<file path="config.mk">
export PLATFORM = asap7
export DESIGN_NAME = rv32im_muldiv_issue
export DESIGN_NICKNAME = d
export VERILOG_FILES = /design/src/rtl/rv32im_pkg.sv /design/src/rtl/rv32im_md_lastcache.sv /design/src/rtl/rv32im_muldiv_issue.sv
export SDC_FILE = /design/constraint.sdc
export NUM_CORES = 1
export LEC_CHECK = 0
export BUFFER_PORTS_ARGS = -buffer_cell BUFx2_ASAP7_75t_R
export CORE_MARGIN = 1.5
export CORE_UTILIZATION = 58
export CORNER = BC
export DETAILED_ROUTE_END_ITERATION = 7
export PLACE_DENSITY_LB_ADDON = 0.05
export SYNTH_ARGS = -nofsm -noshare
export SYNTH_HDL_FRONTEND = slang
export SYNTH_SLANG_ARGS = --single-unit
</file>
<file path="constraint.sdc">
# times in ps, capacitances in fF
create_clock -name clk_i -period 540 [get_ports clk_i]
set_clock_uncertainty 15 [all_clocks]
set_input_delay 27 -clock clk_i [delete_from_list [all_inputs] [get_ports clk_i]]
set_output_delay 27 -clock clk_i [all_outputs]
set_load 0.5 [all_outputs]
</file>
<file path="src/rtl/rv32im_pkg.sv">
`default_nettype none
// ============================================================================
// Module      : rv32im_pkg
// Description : Shared definitions for the RV32IM multiply/divide issue logic:
//               M-extension funct3 encodings and the issue FSM state type.
// Revision    : 1.0 - initial release
// ============================================================================
package rv32im_pkg;

  localparam int FUNCT3_W = 3;

  // M-extension funct3 encodings
  localparam logic [FUNCT3_W-1:0] MUL    = 3'b000;
  localparam logic [FUNCT3_W-1:0] MULH   = 3'b001;
  localparam logic [FUNCT3_W-1:0] MULHSU = 3'b010;
  localparam logic [FUNCT3_W-1:0] MULHU  = 3'b011;
  localparam logic [FUNCT3_W-1:0] DIV    = 3'b100;
  localparam logic [FUNCT3_W-1:0] DIVU   = 3'b101;
  localparam logic [FUNCT3_W-1:0] REM    = 3'b110;
  localparam logic [FUNCT3_W-1:0] REMU   = 3'b111;

  // Issue sequencer states
  typedef enum logic [1:0] {
    ST_IDLE   = 2'd0,
    ST_LAUNCH = 2'd1,
    ST_WAIT   = 2'd2,
    ST_WRITE  = 2'd3
  } issue_state_e;

endpackage
`default_nettype wire

</file>
<file path="src/rtl/rv32im_md_lastcache.sv">
`default_nettype none
// ============================================================================
// Module      : rv32im_md_lastcache
// Description : One-entry last-result cache. Tag is funct3 plus both source
//               operands; a hit needs a valid entry and an exact tag match.
//               Only reset invalidates the entry.
// Revision    : 1.0 - initial release
// ============================================================================
module rv32im_md_lastcache
  import rv32im_pkg::*;
#(
  parameter int XLEN = 32
) (
  input  logic                clk_i,
  input  logic                reset_i,
  // lookup side (combinational compare against the incoming instruction)
  input  logic [FUNCT3_W-1:0] lookup_funct3_i,
  input  logic [XLEN-1:0]     lookup_rs1_i,
  input  logic [XLEN-1:0]     lookup_rs2_i,
  output logic                hit_o,
  output logic [XLEN-1:0]     data_o,
  // update side
  input  logic                upd_en_i,
  input  logic [FUNCT3_W-1:0] upd_funct3_i,
  input  logic [XLEN-1:0]     upd_rs1_i,
  input  logic [XLEN-1:0]     upd_rs2_i,
  input  logic [XLEN-1:0]     upd_data_i
);

  logic                valid_q;
  logic [FUNCT3_W-1:0] tag_f3_q;
  logic [XLEN-1:0]     tag_rs1_q;
  logic [XLEN-1:0]     tag_rs2_q;
  logic [XLEN-1:0]     data_q;

  // Entry storage: cleared by reset, overwritten on every update
  always_ff @(posedge clk_i or posedge reset_i) begin
    if (reset_i) begin
      valid_q   <= 1'b0;
      tag_f3_q  <= '0;
      tag_rs1_q <= '0;
      tag_rs2_q <= '0;
      data_q    <= '0;
    end else if (upd_en_i) begin
      valid_q   <= 1'b1;
      tag_f3_q  <= upd_funct3_i;
      tag_rs1_q <= upd_rs1_i;
      tag_rs2_q <= upd_rs2_i;
      data_q    <= upd_data_i;
    end
  end

  assign hit_o  = valid_q
                  && (tag_f3_q  == lookup_funct3_i)
                  && (tag_rs1_q == lookup_rs1_i)
                  && (tag_rs2_q == lookup_rs2_i);
  assign data_o = data_q;

endmodule
`default_nettype wire

</file>
<file path="src/rtl/rv32im_muldiv_issue.sv">
`default_nettype none
// ============================================================================
// Module      : rv32im_muldiv_issue
// Description : Issue/writeback sequencer in front of rv32im_muldiv. Accepts
//               one M instruction at a time, launches it with a one-cycle
//               strobe, waits (with timeout) for the result and drives the
//               register-file write port. Repeated identical operations are
//               served from a one-entry last-result cache.
// Revision    : 1.0 - initial release
// ============================================================================
module rv32im_muldiv_issue
  import rv32im_pkg::*;
#(
  parameter int XLEN    = 32,
  parameter int TIMEOUT = 63
) (
  input  logic                clk_i,
  input  logic                reset_i,
  // decoder side
  input  logic                issue_valid_i,
  output logic                issue_ready_o,
  input  logic [FUNCT3_W-1:0] funct3_i,
  input  logic [4:0]          rd_i,
  input  logic [XLEN-1:0]     rs1_val_i,
  input  logic [XLEN-1:0]     rs2_val_i,
  input  logic                flush_i,
  // muldiv unit side
  output logic [FUNCT3_W-1:0] md_operation_o,
  output logic [XLEN-1:0]     md_operand1_o,
  output logic [XLEN-1:0]     md_operand2_o,
  output logic                md_data_ready_o,
  output logic                md_clear_o,
  output logic                md_writeback_ce_o,
  input  logic [XLEN-1:0]     md_result_i,
  input  logic                md_data_ready_i,
  // register-file write port
  output logic                wb_valid_o,
  output logic [4:0]          wb_rd_o,
  output logic [XLEN-1:0]     wb_data_o,
  input  logic                wb_ack_i,
  // status
  output logic                stall_o,
  output logic                err_o
);

  localparam int             CNT_W     = 7;
  localparam logic [CNT_W-1:0] TIMEOUT_C = CNT_W'(TIMEOUT);

  issue_state_e        state_q, state_d;

  logic [FUNCT3_W-1:0] funct3_q, funct3_d;
  logic [4:0]          rd_q, rd_d;
  logic [XLEN-1:0]     op1_q, op1_d;
  logic [XLEN-1:0]     op2_q, op2_d;
  logic                strobe_q, strobe_d;
  logic                clear_q, clear_d;
  logic                wbce_q, wbce_d;
  logic                wb_valid_q, wb_valid_d;
  logic [XLEN-1:0]     wb_data_q, wb_data_d;
  logic                err_q, err_d;
  logic [CNT_W-1:0]    cnt_q, cnt_d;

  logic                cache_upd;
  logic                cache_hit;
  logic [XLEN-1:0]     cache_data;
  logic [CNT_W-1:0]    cnt_inc;

  // WAIT cycles elapsed including the current one
  assign cnt_inc = cnt_q + CNT_W'(1);

  rv32im_md_lastcache #(
    .XLEN (XLEN)
  ) u_lastcache (
    .clk_i           (clk_i),
    .reset_i         (reset_i),
    .lookup_funct3_i (funct3_i),
    .lookup_rs1_i    (rs1_val_i),
    .lookup_rs2_i    (rs2_val_i),
    .hit_o           (cache_hit),
    .data_o          (cache_data),
    .upd_en_i        (cache_upd),
    .upd_funct3_i    (funct3_q),
    .upd_rs1_i       (op1_q),
    .upd_rs2_i       (op2_q),
    .upd_data_i      (md_result_i)
  );

  // Next-state and registered-output logic; flush overrides every state
  always_comb begin
    state_d    = state_q;
    funct3_d   = funct3_q;
    rd_d       = rd_q;
    op1_d      = op1_q;
    op2_d      = op2_q;
    strobe_d   = 1'b0;
    clear_d    = 1'b0;
    wbce_d     = 1'b0;
    wb_valid_d = wb_valid_q;
    wb_data_d  = wb_data_q;
    err_d      = err_q;
    cnt_d      = cnt_q;
    cache_upd  = 1'b0;

    unique case (state_q)
      ST_IDLE: begin
        if (issue_valid_i && !flush_i) begin
          funct3_d = funct3_i;
          rd_d     = rd_i;
          op1_d    = rs1_val_i;
          op2_d    = rs2_val_i;
          if (rd_i == 5'd0) begin
            // writes to x0 are architecturally void: drop silently
            state_d = ST_IDLE;
          end else if (cache_hit) begin
            wb_data_d  = cache_data;
            wb_valid_d = 1'b1;
            state_d    = ST_WRITE;
          end else begin
            strobe_d = 1'b1;
            state_d  = ST_LAUNCH;
          end
        end
      end

      ST_LAUNCH: begin
        if (flush_i) begin
          clear_d    = 1'b1;
          wb_valid_d = 1'b0;
          state_d    = ST_IDLE;
        end else begin
          cnt_d   = '0;
          state_d = ST_WAIT;
        end
      end

      ST_WAIT: begin
        if (flush_i) begin
          // a result arriving together with the flush is discarded
          clear_d    = 1'b1;
          wb_valid_d = 1'b0;
          state_d    = ST_IDLE;
        end else if (md_data_ready_i) begin
          wb_data_d  = md_result_i;
          wb_valid_d = 1'b1;
          wbce_d     = 1'b1;
          cache_upd  = 1'b1;
          state_d    = ST_WRITE;
        end else if (cnt_inc == TIMEOUT_C) begin
          // abort: write zero, flag the error, reset the unit, keep cache
          wb_data_d  = '0;
          wb_valid_d = 1'b1;
          err_d      = 1'b1;
          clear_d    = 1'b1;
          state_d    = ST_WRITE;
        end else begin
          cnt_d = cnt_inc;
        end
      end

      ST_WRITE: begin
        if (flush_i || wb_ack_i) begin
          wb_valid_d = 1'b0;
          state_d    = ST_IDLE;
        end
      end

      default: begin
        wb_valid_d = 1'b0;
        state_d    = ST_IDLE;
      end
    endcase
  end

  // FSM state register
  always_ff @(posedge clk_i or posedge reset_i) begin
    if (reset_i) begin
      state_q <= ST_IDLE;
    end else begin
      state_q <= state_d;
    end
  end

  // Latched instruction, registered outputs and timeout counter
  always_ff @(posedge clk_i or posedge reset_i) begin
    if (reset_i) begin
      funct3_q   <= '0;
      rd_q       <= '0;
      op1_q      <= '0;
      op2_q      <= '0;
      strobe_q   <= 1'b0;
      clear_q    <= 1'b0;
      wbce_q     <= 1'b0;
      wb_valid_q <= 1'b0;
      wb_data_q  <= '0;
      err_q      <= 1'b0;
      cnt_q      <= '0;
    end else begin
      funct3_q   <= funct3_d;
      rd_q       <= rd_d;
      op1_q      <= op1_d;
      op2_q      <= op2_d;
      strobe_q   <= strobe_d;
      clear_q    <= clear_d;
      wbce_q     <= wbce_d;
      wb_valid_q <= wb_valid_d;
      wb_data_q  <= wb_data_d;
      err_q      <= err_d;
      cnt_q      <= cnt_d;
    end
  end

  assign issue_ready_o     = (state_q == ST_IDLE);
  assign stall_o           = (state_q != ST_IDLE);
  assign md_operation_o    = funct3_q;
  assign md_operand1_o     = op1_q;
  assign md_operand2_o     = op2_q;
  assign md_data_ready_o   = strobe_q;
  assign md_clear_o        = clear_q;
  assign md_writeback_ce_o = wbce_q;
  assign wb_valid_o        = wb_valid_q;
  assign wb_rd_o           = rd_q;
  assign wb_data_o         = wb_data_q;
  assign err_o             = err_q;

endmodule
`default_nettype wire

</file>
==> results of run 1 <==
[timing repair]
action | CTS | global route
hold buffers | 362 | 117
setup buffers | 0 | 0
endpoints found under the hold margin | 178 | 84
[Yosys cell counts (20+ instances only)]
| cell type | number | area, sq um |
|---|---|---|
| NAND2x1 | 224 | 19.60 |
| DFFASRHQNx1 | 218 | 82.64 |
| OA21x2 | 192 | 19.60 |
| INVx1 | 167 | 7.305 |
| AND3x1 | 99 | 8.661 |
| BUFx2 | 81 | 5.905 |
| OR3x1 | 45 | 3.937 |
| OR4x1 | 42 | 4.287 |
| AOI221x1 | 32 | 6.532 |
| AO21x1 | 28 | 2.449 |
| XNOR2x2 | 22 | 3.528 |
| NOR2x1 | 20 | 1.750 |
[registers in the layout, summed over array words and instances (netlist names)]
name	count
wb_data_o	32
u_lastcache.valid_q	1
cnt_q	7
wb_valid_o	1
u_lastcache.data_o	32
state_q	2
u_lastcache.tag_f3_q	3
md_operation_o	3
wb_rd_o	5
u_lastcache.tag_rs1_q	32
md_data_ready_o	1
md_writeback_ce_o	1
md_operand1_o	32
md_clear_o	1
md_operand2_o	32
u_lastcache.tag_rs2_q	32
err_o	1
[critical path, delay by kind of cell (launching register included)]
kind / cells / cell delay, ps
buf+inv: 3 / 102
flops: 1 / 51
compound gates: 1 / 19
simple gates: 3 / 144
[cell families (layout without fill, tap and decap cells)]
kind of cell           Yosys count  count (layout)  share of synthesized area (%)
AND/OR/NAND/NOR                465             465                          23.37
flip-flops                     218             218                          46.31
other                            1             218                        0.02451
XOR/XNOR                        26              26                          2.345
AO/OA/AOI/OAI                  305             305                          19.98
buffers and inverters          259             927                          7.974
[metrics by stage]
| stage | power (uW) | std cells | worst slack (ps) | area (sq um) |
|---|---|---|---|---|
| 2_1_floorplan | 1675 | 1491 | 84.70 | 188.0 |
| 3_3_place_gp | 1818 | 1762 | 188.4 | 202.6 |
| 3_5_place_dp | 1828 | 1763 | 184.1 | 202.9 |
| 4_1_cts | 2485 | 2170 | 178.2 | 236.0 |
| 5_1_grt | 2605 | 2287 | 155.7 | 244.5 |
| 6_report | 2541 | 2287 | 161.8 | 244.5 |
[power by group through the flow]
stage	clock (uW)	sequential, uW	combinational (uW)
2_1_floorplan	0	984	691
3_3_place_gp	0	993	825
3_5_place_dp	0	993	836
4_1_cts	533	984	969
5_1_grt	553	1000	1050
6_report	535	993	1010
[metal layers]
layer  wire [um]  share of wire (%)  up-vias  GRT usage (%)
M1             -                  -     5782              -
M2          1481                 29     8608          27.61
M3          2695                 53     1463          27.50
M4           656                 13      229          3.693
M5           258                5.1        2          3.620
M6             1              0.020        0              0
M7             0                  0        -              0
[cell usage in the layout, fill, tap and decap left out]
master,n
AND3x1,99
INVx3,1
XNOR2x2,22
AOI21x1,14
OA31x2,1
OR2x2,1
BUFx2,712
TIEHIx1,218
NAND2x1,223
XNOR2x1,1
DFFASRHQNx1,218
BUFx4,3
BUFx8,26
AO221x1,10
AND2x2,14
BUFx12,2
INVx2,1
BUFx6f,6
BUFx3,8
AO21x1,28
AOI221x1,32
OA21x2,192
XOR2x2,3
INVx1,166
BUFx16f,1
OAI22x1,12
OR5x1,6
NAND2x2,2
OR3x1,44
OA211x2,2
BUFx24,1
NOR2x1,20
AND4x1,13
OAI21x1,3
OR4x2,2
OR4x1,40
OR3x4,1
AO22x1,10
AO32x1,1
[how the worst max path moves through the flow]
stage | cells after the start | slack [ps] | to
6_report | 7 | 162 | u_lastcache.data_o[10]
5_1_grt | 7 | 156 | u_lastcache.data_o[10]
4_1_cts | 7 | 178 | u_lastcache.data_o[13]
3_3_place_gp | 6 | 188 | u_lastcache.tag_f3_q[2]
2_1_floorplan | 1 | 85 | cnt_q[0]
3_5_place_dp | 7 | 184 | wb_data_o[8]
[cell type report]
class	count	share of cell area, %
Sequential cell	218	33.79
Inverter	168	3.023
Clock buffer	45	2.743
Tie cell	218	3.899
Timing Repair Buffer	714	21.61
Tap cell	128	1.526
Multi-Input combinational cell	796	33.40
==> metrics, run 1 <==
worst-case clock buffer depth 3; Comb pwr share between 30 and 40%; DR vias about 16k; Detail Placement HPWL 2897 um; Post-CTS Resized 0; area grow syn2layout 37.03%; remaining routing DRC violations 0; # setup viols final 0; critical path startpoint category flip-flop; CTS tree done; synthesized cell area around 180 sq um; Port Buffers between 200 and 250; Worst Hold Path Cells 6; CP Launch Point state_q[1]; CP Class flip-flop to flip-flop; arrival time at the worst endpoint roughly 420 ps; Period minus WS final between 300 and 400 ps; Synth Instances ~1.3k; Routed Antenna Nets 0; first-pass iteration count of the detailed router 4; Sw Pwr 821.3 uW; total gr overflow 0; Critical R2R Capture u_lastcache.data_o[10]; Clock Tree Root BUFx4; Ant. Diodes 0; worst-skew pair later-pin latency between 70 and 80 ps; Die W approximately 21 um; final core occ between 80% and 90%; NumNets Final around 2.3k; Yosys reg bits 218; register area roughly 83 sq um; headroom to the max-slew limit 22.73%; WL final 5094 um; sequential power share between 30% and 40%; Synth async-reset ratio 100.0%; area of the multi-input gates 81.68 sq um; vias in the first global route 14.37k; Final Max Slew Viols 0; starting DRC count in detailed routing ~560; clk slew on worst S/H paths ~12 ps; gr usage total 12.81%; R2R Setup Slk between 150 and 200 ps; fraction of layout instances using a drive strength above 1 46.36%; num ports ~220; max_cap viols 0; Starting Density around three fifths; largest net degree at the start of global routing 135; Int Power between 1500 and 2000 uW; Yosys Warn Count 1; Leak approximately 0.13 uW; Min-Delay Endpoint wb_rd_o[1]; WL per Instance around 2.2 um; Via-to-Cell Ratio ~7.0; Critical Path Fanout Max 45; Die Ht a little over 20 um; FF-to-FF path depth 7; Hold WS roughly 3.5 ps; Hold/Removal Path Class input pin to flip-flop; share of the yosys chip area belonging to registers a little under half; routability cong. 0.5831; critical path data required time approximately 600 ps; Critical Path Sink Type flip-flop; Syn Area/Cell ~0.14 sq um; Placeable Area about 300 sq um; clock share of power 21.1%; fillers 1,365; unrepaired setup endpoints after global routing false; Sw Share 32.33%; crit-path cells INVx1, AND3x1, NAND2x2, BUFx6f, NAND2x1, OA21x2, BUFx2; first-pass GRT wire length just over 7000 um; Hold Vio Cnt, Final 0; clock sinks 218; Pwr Density approximately 10,000 nW/um^2; Fin Setup TNS 0 ps; CP max-delay cell AND3x1; placement row count 64; library cells used by synthesis 31; H-tree depth 1; status completed; Hold Crit Start rd_i[1]; Crit path largest cell delay ~69 ps; fin crit share a little over two thirds; VDD IR max between 2 and 3 mV; Num CTS Buffers 26; Max Freq around 2.6 GHz; worst slew pin tran ~250 ps; Main synth FF type DFFASRHQNx1; Die ar. roughly 420 sq um; RR Startpoint state_q[1]
(Power assumes the default switching activity.)
==> run 2, diff against run 1 <==
Settings changed: ABC_AREA from default to 1, CORE_UTILIZATION 58 to 52.
Clock period 540 ps to 329 ps, I/O delays scaled along.
==> metrics, run 2 <==
status finished, violations left; failing checks hold timing; Via-to-Cell Ratio 6.285 (-11%); first-pass GRT wire length 6324 um (-13%); Fin Setup TNS 0 ps (unchanged); VDD IR max 7.276 mV (+150%); area of the multi-input gates 78.24 sq um (-4.2%); clock share of power 14.9% (-6.2 points); Top delay family on crit path buffers and inverters; top cells by area, synth DFFASRHQNx1 (47%), AO21x1 (9.1%), NOR2x1 (6.7%); headroom to the max-slew limit 32.77% (+10 points); dpl cell area 200.0 sq um (-1.4%); worst-case clock buffer depth 3 (unchanged); CP max-delay cell DFFASRHQNx1; total gr overflow 0 (unchanged); unrepaired setup endpoints after global routing false; Clock Tree Root BUFx4; worst-skew pair later-pin latency 73 ps (-3 ps); share of the yosys chip area belonging to registers 47.37% (+1.1 points); area grow syn2layout 40.35%; Final Max Slew Viols 0 (unchanged); Hold Vio Cnt, Final 1 (+1); NumNets Final 2,209 (-1.9%); library cells used by synthesis 35 (+13%); Detail Placement HPWL 2580 um (-11%); clock sinks 218 (unchanged); Yosys Warn Count 1 (unchanged); Hold WS -0.8204 ps (-4.324 ps); post-synthesis compound-gate area fraction 14.52% (-5.5 points); most common cell after layout, fill and taps aside BUFx2; wire length on M3 2164 um (-20%); most frequent cells in the layout BUFx2 (750), DFFASRHQNx1 (218), TIEHIx1 (218); critical path startpoint category flip-flop; gr usage total 10.44% (-2.4 points); synthesized cell area 174.5 sq um (-2.2%); critical path data required time 298 ps (-286 ps); Post-CTS Resized 0 (unchanged); Comb pwr share 52.4% (+13 points); Synth top area share 47.37% (+1.1 points); Synth Instances 1,164 (-8.6%); Die ar. 454.4 sq um (+7.7%); M2 wire length 1474 um (-0.47%); Crit path largest cell delay 60 ps (-9 ps); Leak 0.1225 uW (-3.0%); combinational family with the most area after synthesis simple AND/OR/NAND/NOR gates; Simple-Gate Fraction of Synth Area 22.64% (-0.74 points); num ports 221 (unchanged); adder-cell area share of the yosys netlist 0% (unchanged); placement row count 67 (+4.7%); WL per Instance 1.906 um (-14%); CP bufs+invs 2 (-1); crit-path cells AND2x2, BUFx3, BUFx2; worst slew pin tran 215.1 ps (-32.14 ps); Ant. Diodes 0 (unchanged); Period minus WS final between 300 and 400 ps; Hold/Removal Path Class input pin to asynchronous set/reset pin; Final Cell Area 244.9 sq um (+0.13%); fraction of layout instances using a drive strength above 1 44.55% (-1.8 points); xor/xnor share of the synthesized area 7.613% (+5.3 points); Critical Path Fanout Max 74 (+64%); R2R Setup Slk 43 ps (-118 ps); clk slew on worst S/H paths 12 ps (about the same); routability cong. 0.5576 (-4.4%); # setup viols final 0 (unchanged); starting DRC count in detailed routing 371 (-34%); arrival time at the worst endpoint 281 ps (-142 ps); Max Freq roughly 3.2 GHz; Main synth FF type DFFASRHQNx1; CP Class flip-flop to output pin; DR vias 14.16k (-12%); WL final 4294 um (-16%); CTS tree done; Routed Antenna Nets 0 (unchanged); remaining routing DRC violations 0 (unchanged); Die Ht 21.32 um (+3.8%); Placeable Area 330.2 sq um (+9.2%); cell taking the most area after synthesis DFFASRHQNx1; fillers 1,561 (+14%); Die W 21.32 um (+3.8%); Port Buffers 220 (unchanged); Starting Density 52.84% (-6.2 points); Int Power 3742 uW (+120%); sequential power share 32.7% (-6.4 points); Sw Share 36.95% (+4.6 points); Pwr Density 24,240 nW/um^2 (+130%); max_cap viols 0 (unchanged); fin crit share 94.82%; Syn Area/Cell 0.1499 sq um (+7.0%); Yosys reg bits 218 (unchanged); first-pass iteration count of the detailed router 4 (unchanged); H-tree depth 1 (unchanged); largest net degree at the start of global routing 75 (-44%); wire length on M4 510 um (-22%); Commonest cells post-synth DFFASRHQNx1 (218), AO21x1 (182), INVx1 (159); Critical Path Sink Type output pin; Sw Pwr 2193 uW (+170%); register area 82.64 sq um (unchanged); Synth async-reset ratio 100.0% (unchanged); count leader, synth DFFASRHQNx1; vias in the first global route 12.49k (-13%); Num CTS Buffers 26 (unchanged)
-- run 2: kinds of logic after synthesis --
logic type,Yosys count
AO/OA/AOI/OAI,259
XOR/XNOR,81
buffers and inverters,231
flip-flops,218
other,1
AND/OR/NAND/NOR,374
-- run 2: power by group through the flow --
stage	logic, uW	clock network (uW)	registers, uW
final	3110	882	1940
after floorplan	2250	0	1940
after detailed placement	2660	0	1960
after global routing	3250	924	1970
after CTS	3000	889	1940
after global placement	2650	0	1950
-- run 2: cell type report --
cell class / instances / share of cell area [%]
Tap cell: 134 / 1.596
Sequential cell: 218 / 33.75
Inverter: 165 / 3.043
Timing Repair Buffer: 756 / 22.90
Multi-Input combinational cell: 714 / 31.95
Tie cell: 218 / 3.894
Clock buffer: 47 / 2.834
Clock inverter: 1 / 0.03573
-- run 2: per-stage QoR --
step                setup slack [ps]  hold slack, ps  total power, uW  utilization (%)  cells
finish                         17.04         -0.8204             5936            74.16   2253
global placement               73.41           17.44             4602            60.57   1686
detailed placement             73.18           17.54             4623            60.57   1686
floorplan                      95.42           4.369             4192                -   1381
global route                   7.479          -1.179             6140            74.16   2253
CTS                            26.67          -46.81             5829            70.38   2082
-- run 2: routing by layer --
layer | part of all wire, % | vias up | GRT usage, %
M3 | 50 | 1004 | 21.66
M1 | - | 5325 | -
M4 | 12 | 156 | 3.340
M5 | 3.4 | 0 | 2.429
M7 | 0 | - | 0
M2 | 34 | 7674 | 23.64
M6 | 0 | 0 | 0
-- run 2: worst paths after layout --
path	from	endpoint	depth (start not counted)
min reg2reg	u_lastcache.valid_q	u_lastcache.valid_q	1
max in group asynchronous	reset_i	md_operand2_o[22]	7
min	reset_i	wb_data_o[17]	7
min in group clk_i	rs2_val_i[5]	md_operand2_o[5]	7
max	state_q[1]	issue_ready_o	3
max reg2reg	state_q[0]	u_lastcache.data_o[12]	7
-- run 2: worst register-to-register path, delay by kind of cell, from the launching register on --
kind	cells	stage delay, ps
AND/OR/NAND/NOR	3	103
AO/OA/AOI/OAI	1	14
flip-flops	1	55
buffers and inverters	3	83
-- run 2: repair_timing --
action | CTS | global route
setup buffers | 0 | 0
endpoints found under the hold margin | 215 | 119
hold buffers | 348 | 171
==> run 3, diff against run 2 <==
Settings changed: REMOVE_ABC_BUFFERS from default to 1.
==> metrics, run 3 (synthesis gave the netlist of run 2 again) <==
sequential power share 32.5% (-0.2 points); clk slew on worst S/H paths 12 ps (about the same); fillers 1,604 (+2.8%); Die ar. 454.4 sq um (unchanged); crit-path cells AND2x2, BUFx3, BUFx2; Sw Pwr 2194 uW (about the same); CP Class flip-flop to output pin; first-pass GRT wire length 6376 um (+0.82%); Pwr Density 24,190 nW/um^2 (-0.22%); CTS Hold Bufs 348 (unchanged); Hold/Removal Path Class input pin to flip-flop; area of the multi-input gates 78.24 sq um (unchanged); status completed; Die W 21.32 um (unchanged); Hold WS 3.571 ps (+4.391 ps); Int Power 3785 uW (+1.1%); starting DRC count in detailed routing 221 (-40%); Critical Path Fanout Max 74 (unchanged); unrepaired setup endpoints after global routing false; Critical Path Sink Type output pin; Post-CTS Resized 0 (unchanged); routability cong. 0.5554 (-0.39%); H-tree depth 1 (unchanged); total gr overflow 0 (unchanged); headroom to the max-slew limit 30.14% (-2.6 points); R2R Setup Slk 35 ps (-8 ps); worst slew pin tran 223.5 ps (+8.414 ps); Top delay family on crit path buffers and inverters; Total Power Consumption 5980 uW (+0.74%); vias in the first global route 12.63k (+1.2%); Period minus WS final 317.6 ps (+5.631 ps); Hold Vio Cnt, Final 0 (-1); placement row count 67 (unchanged); Fin Setup TNS 0 ps (unchanged); VDD IR max 6.918 mV (-4.9%); Port Buffers 220 (unchanged); most frequent cells in the layout BUFx2 (775), DFFASRHQNx1 (218), TIEHIx1 (218); Num CTS Buffers 26 (unchanged); num ports 221 (unchanged); largest net degree at the start of global routing 75 (unchanged); register area 82.64 sq um (unchanged); clock share of power 15.5% (+0.6 points); Crit path largest cell delay 59 ps (about the same); remaining routing DRC violations 0 (unchanged); Final Max Slew Viols 0 (unchanged); area grow syn2layout 41.71%; CP max-delay cell DFFASRHQNx1; gr usage total 10.48% (+0.041 points); worst-case clock buffer depth 3 (unchanged); Starting Density 52.84% (unchanged); Leak 0.1243 uW (+1.4%); CTS tree done; dpl cell area 200.1 sq um (about the same); pre-CTS setup slack 69.97 ps (-3.208 ps); NumNets Final 2,235 (+1.2%); Ant. Diodes 0 (unchanged); max_cap viols 0 (unchanged); Final Cell Area 247.2 sq um (+0.97%); first-pass iteration count of the detailed router 4 (unchanged); Die Ht 21.32 um (unchanged); worst-skew pair later-pin latency 75 ps (+2 ps); DR vias 14.13k (-0.20%); Clock Tree Root BUFx4; fraction of layout instances using a drive strength above 1 45.20% (+0.65 points); WL final 4242 um (-1.2%); # setup viols final 0 (unchanged); arrival time at the worst endpoint 286 ps (+6 ps); Routed Antenna Nets 0 (unchanged); most common cell after layout, fill and taps aside BUFx2; Placeable Area 330.2 sq um (unchanged); Comb pwr share 52.0% (-0.4 points); post-route worst setup slack 11.41 ps (-5.631 ps); CP bufs+invs 2 (unchanged); postcts setup bufs 0 (unchanged); WL per Instance 1.862 um (-2.3%); Via-to-Cell Ratio 6.203 (-1.3%); Max Freq 3.149 GHz (-1.8%); fin crit share 96.53% (+1.7 points); clock sinks 218 (unchanged); critical path startpoint category flip-flop; Sw Share 36.70% (-0.25 points); Detail Placement HPWL 2562 um (-0.72%); critical path data required time 298 ps (about the same)
run 3: changes by cell type in the layout (fill, tap and decap cells not counted):
cell    previous run  this run
BUFx6f            12         9
BUFx24             0         2
INVx4              2         0
BUFx8             32        31
INVx3              2         4
BUFx12             1         2
BUFx3              5         6
BUFx2            750       775
run 3: worst min-delay path: stages:
cell and delay, ps:
BUFx2 10, BUFx2 12, BUFx2 12, BUFx2 12, BUFx2 13, AO21x1 14
BUFx2 13
run 3: worst paths after layout:
| path | from | to | depth (start not counted) |
|---|---|---|---|
| max in group asynchronous | reset_i | wb_data_o[29] | 8 |
| max reg2reg | state_q[1] | md_operand1_o[22] | 6 |
| min | md_result_i[11] | u_lastcache.data_o[11] | 7 |
| min reg2reg | u_lastcache.valid_q | u_lastcache.valid_q | 1 |
| max | state_q[1] | issue_ready_o | 3 |
| min in group asynchronous | reset_i | u_lastcache.data_o[6] | 8 |
run 3: stage by stage:
stage                     util [%]  cells
after global routing         74.88   2278
after global placement       60.59   1685
after detailed placement     60.59   1685
after floorplan                  -   1315
after CTS                    70.51   2080
final                        74.88   2278
run 3: cell type report:
cell class,count,share of cell area [%]
clock buffers,46,2.949
repair buffers,782,23.51
tie cells,218,3.857
clock inverters,1,0.02949
flip-flops and latches,218,33.43
inverters,165,3.008
multi-input cells,714,31.64
well taps,134,1.580
run 3: per-layer routing:
layer,wire [um],track usage [%],vias to the layer above
M7,0,0,-
M6,0,0,0
M5,190,2.675,0
M4,434,3.171,181
M3,2176,22.24,933
M2,1440,23.05,7640
M1,-,-,5377
run 3: power groups by stage:
| stage | logic, uW | registers [uW] | clock network, uW |
|---|---|---|---|
| floorplan | 2160 | 1950 | 0 |
| finish | 3110 | 1940 | 928 |
| detailed placement | 2660 | 1960 | 0 |
| global route | 3260 | 1970 | 965 |
| CTS | 3000 | 1940 | 934 |
| global placement | 2640 | 1950 | 0 |
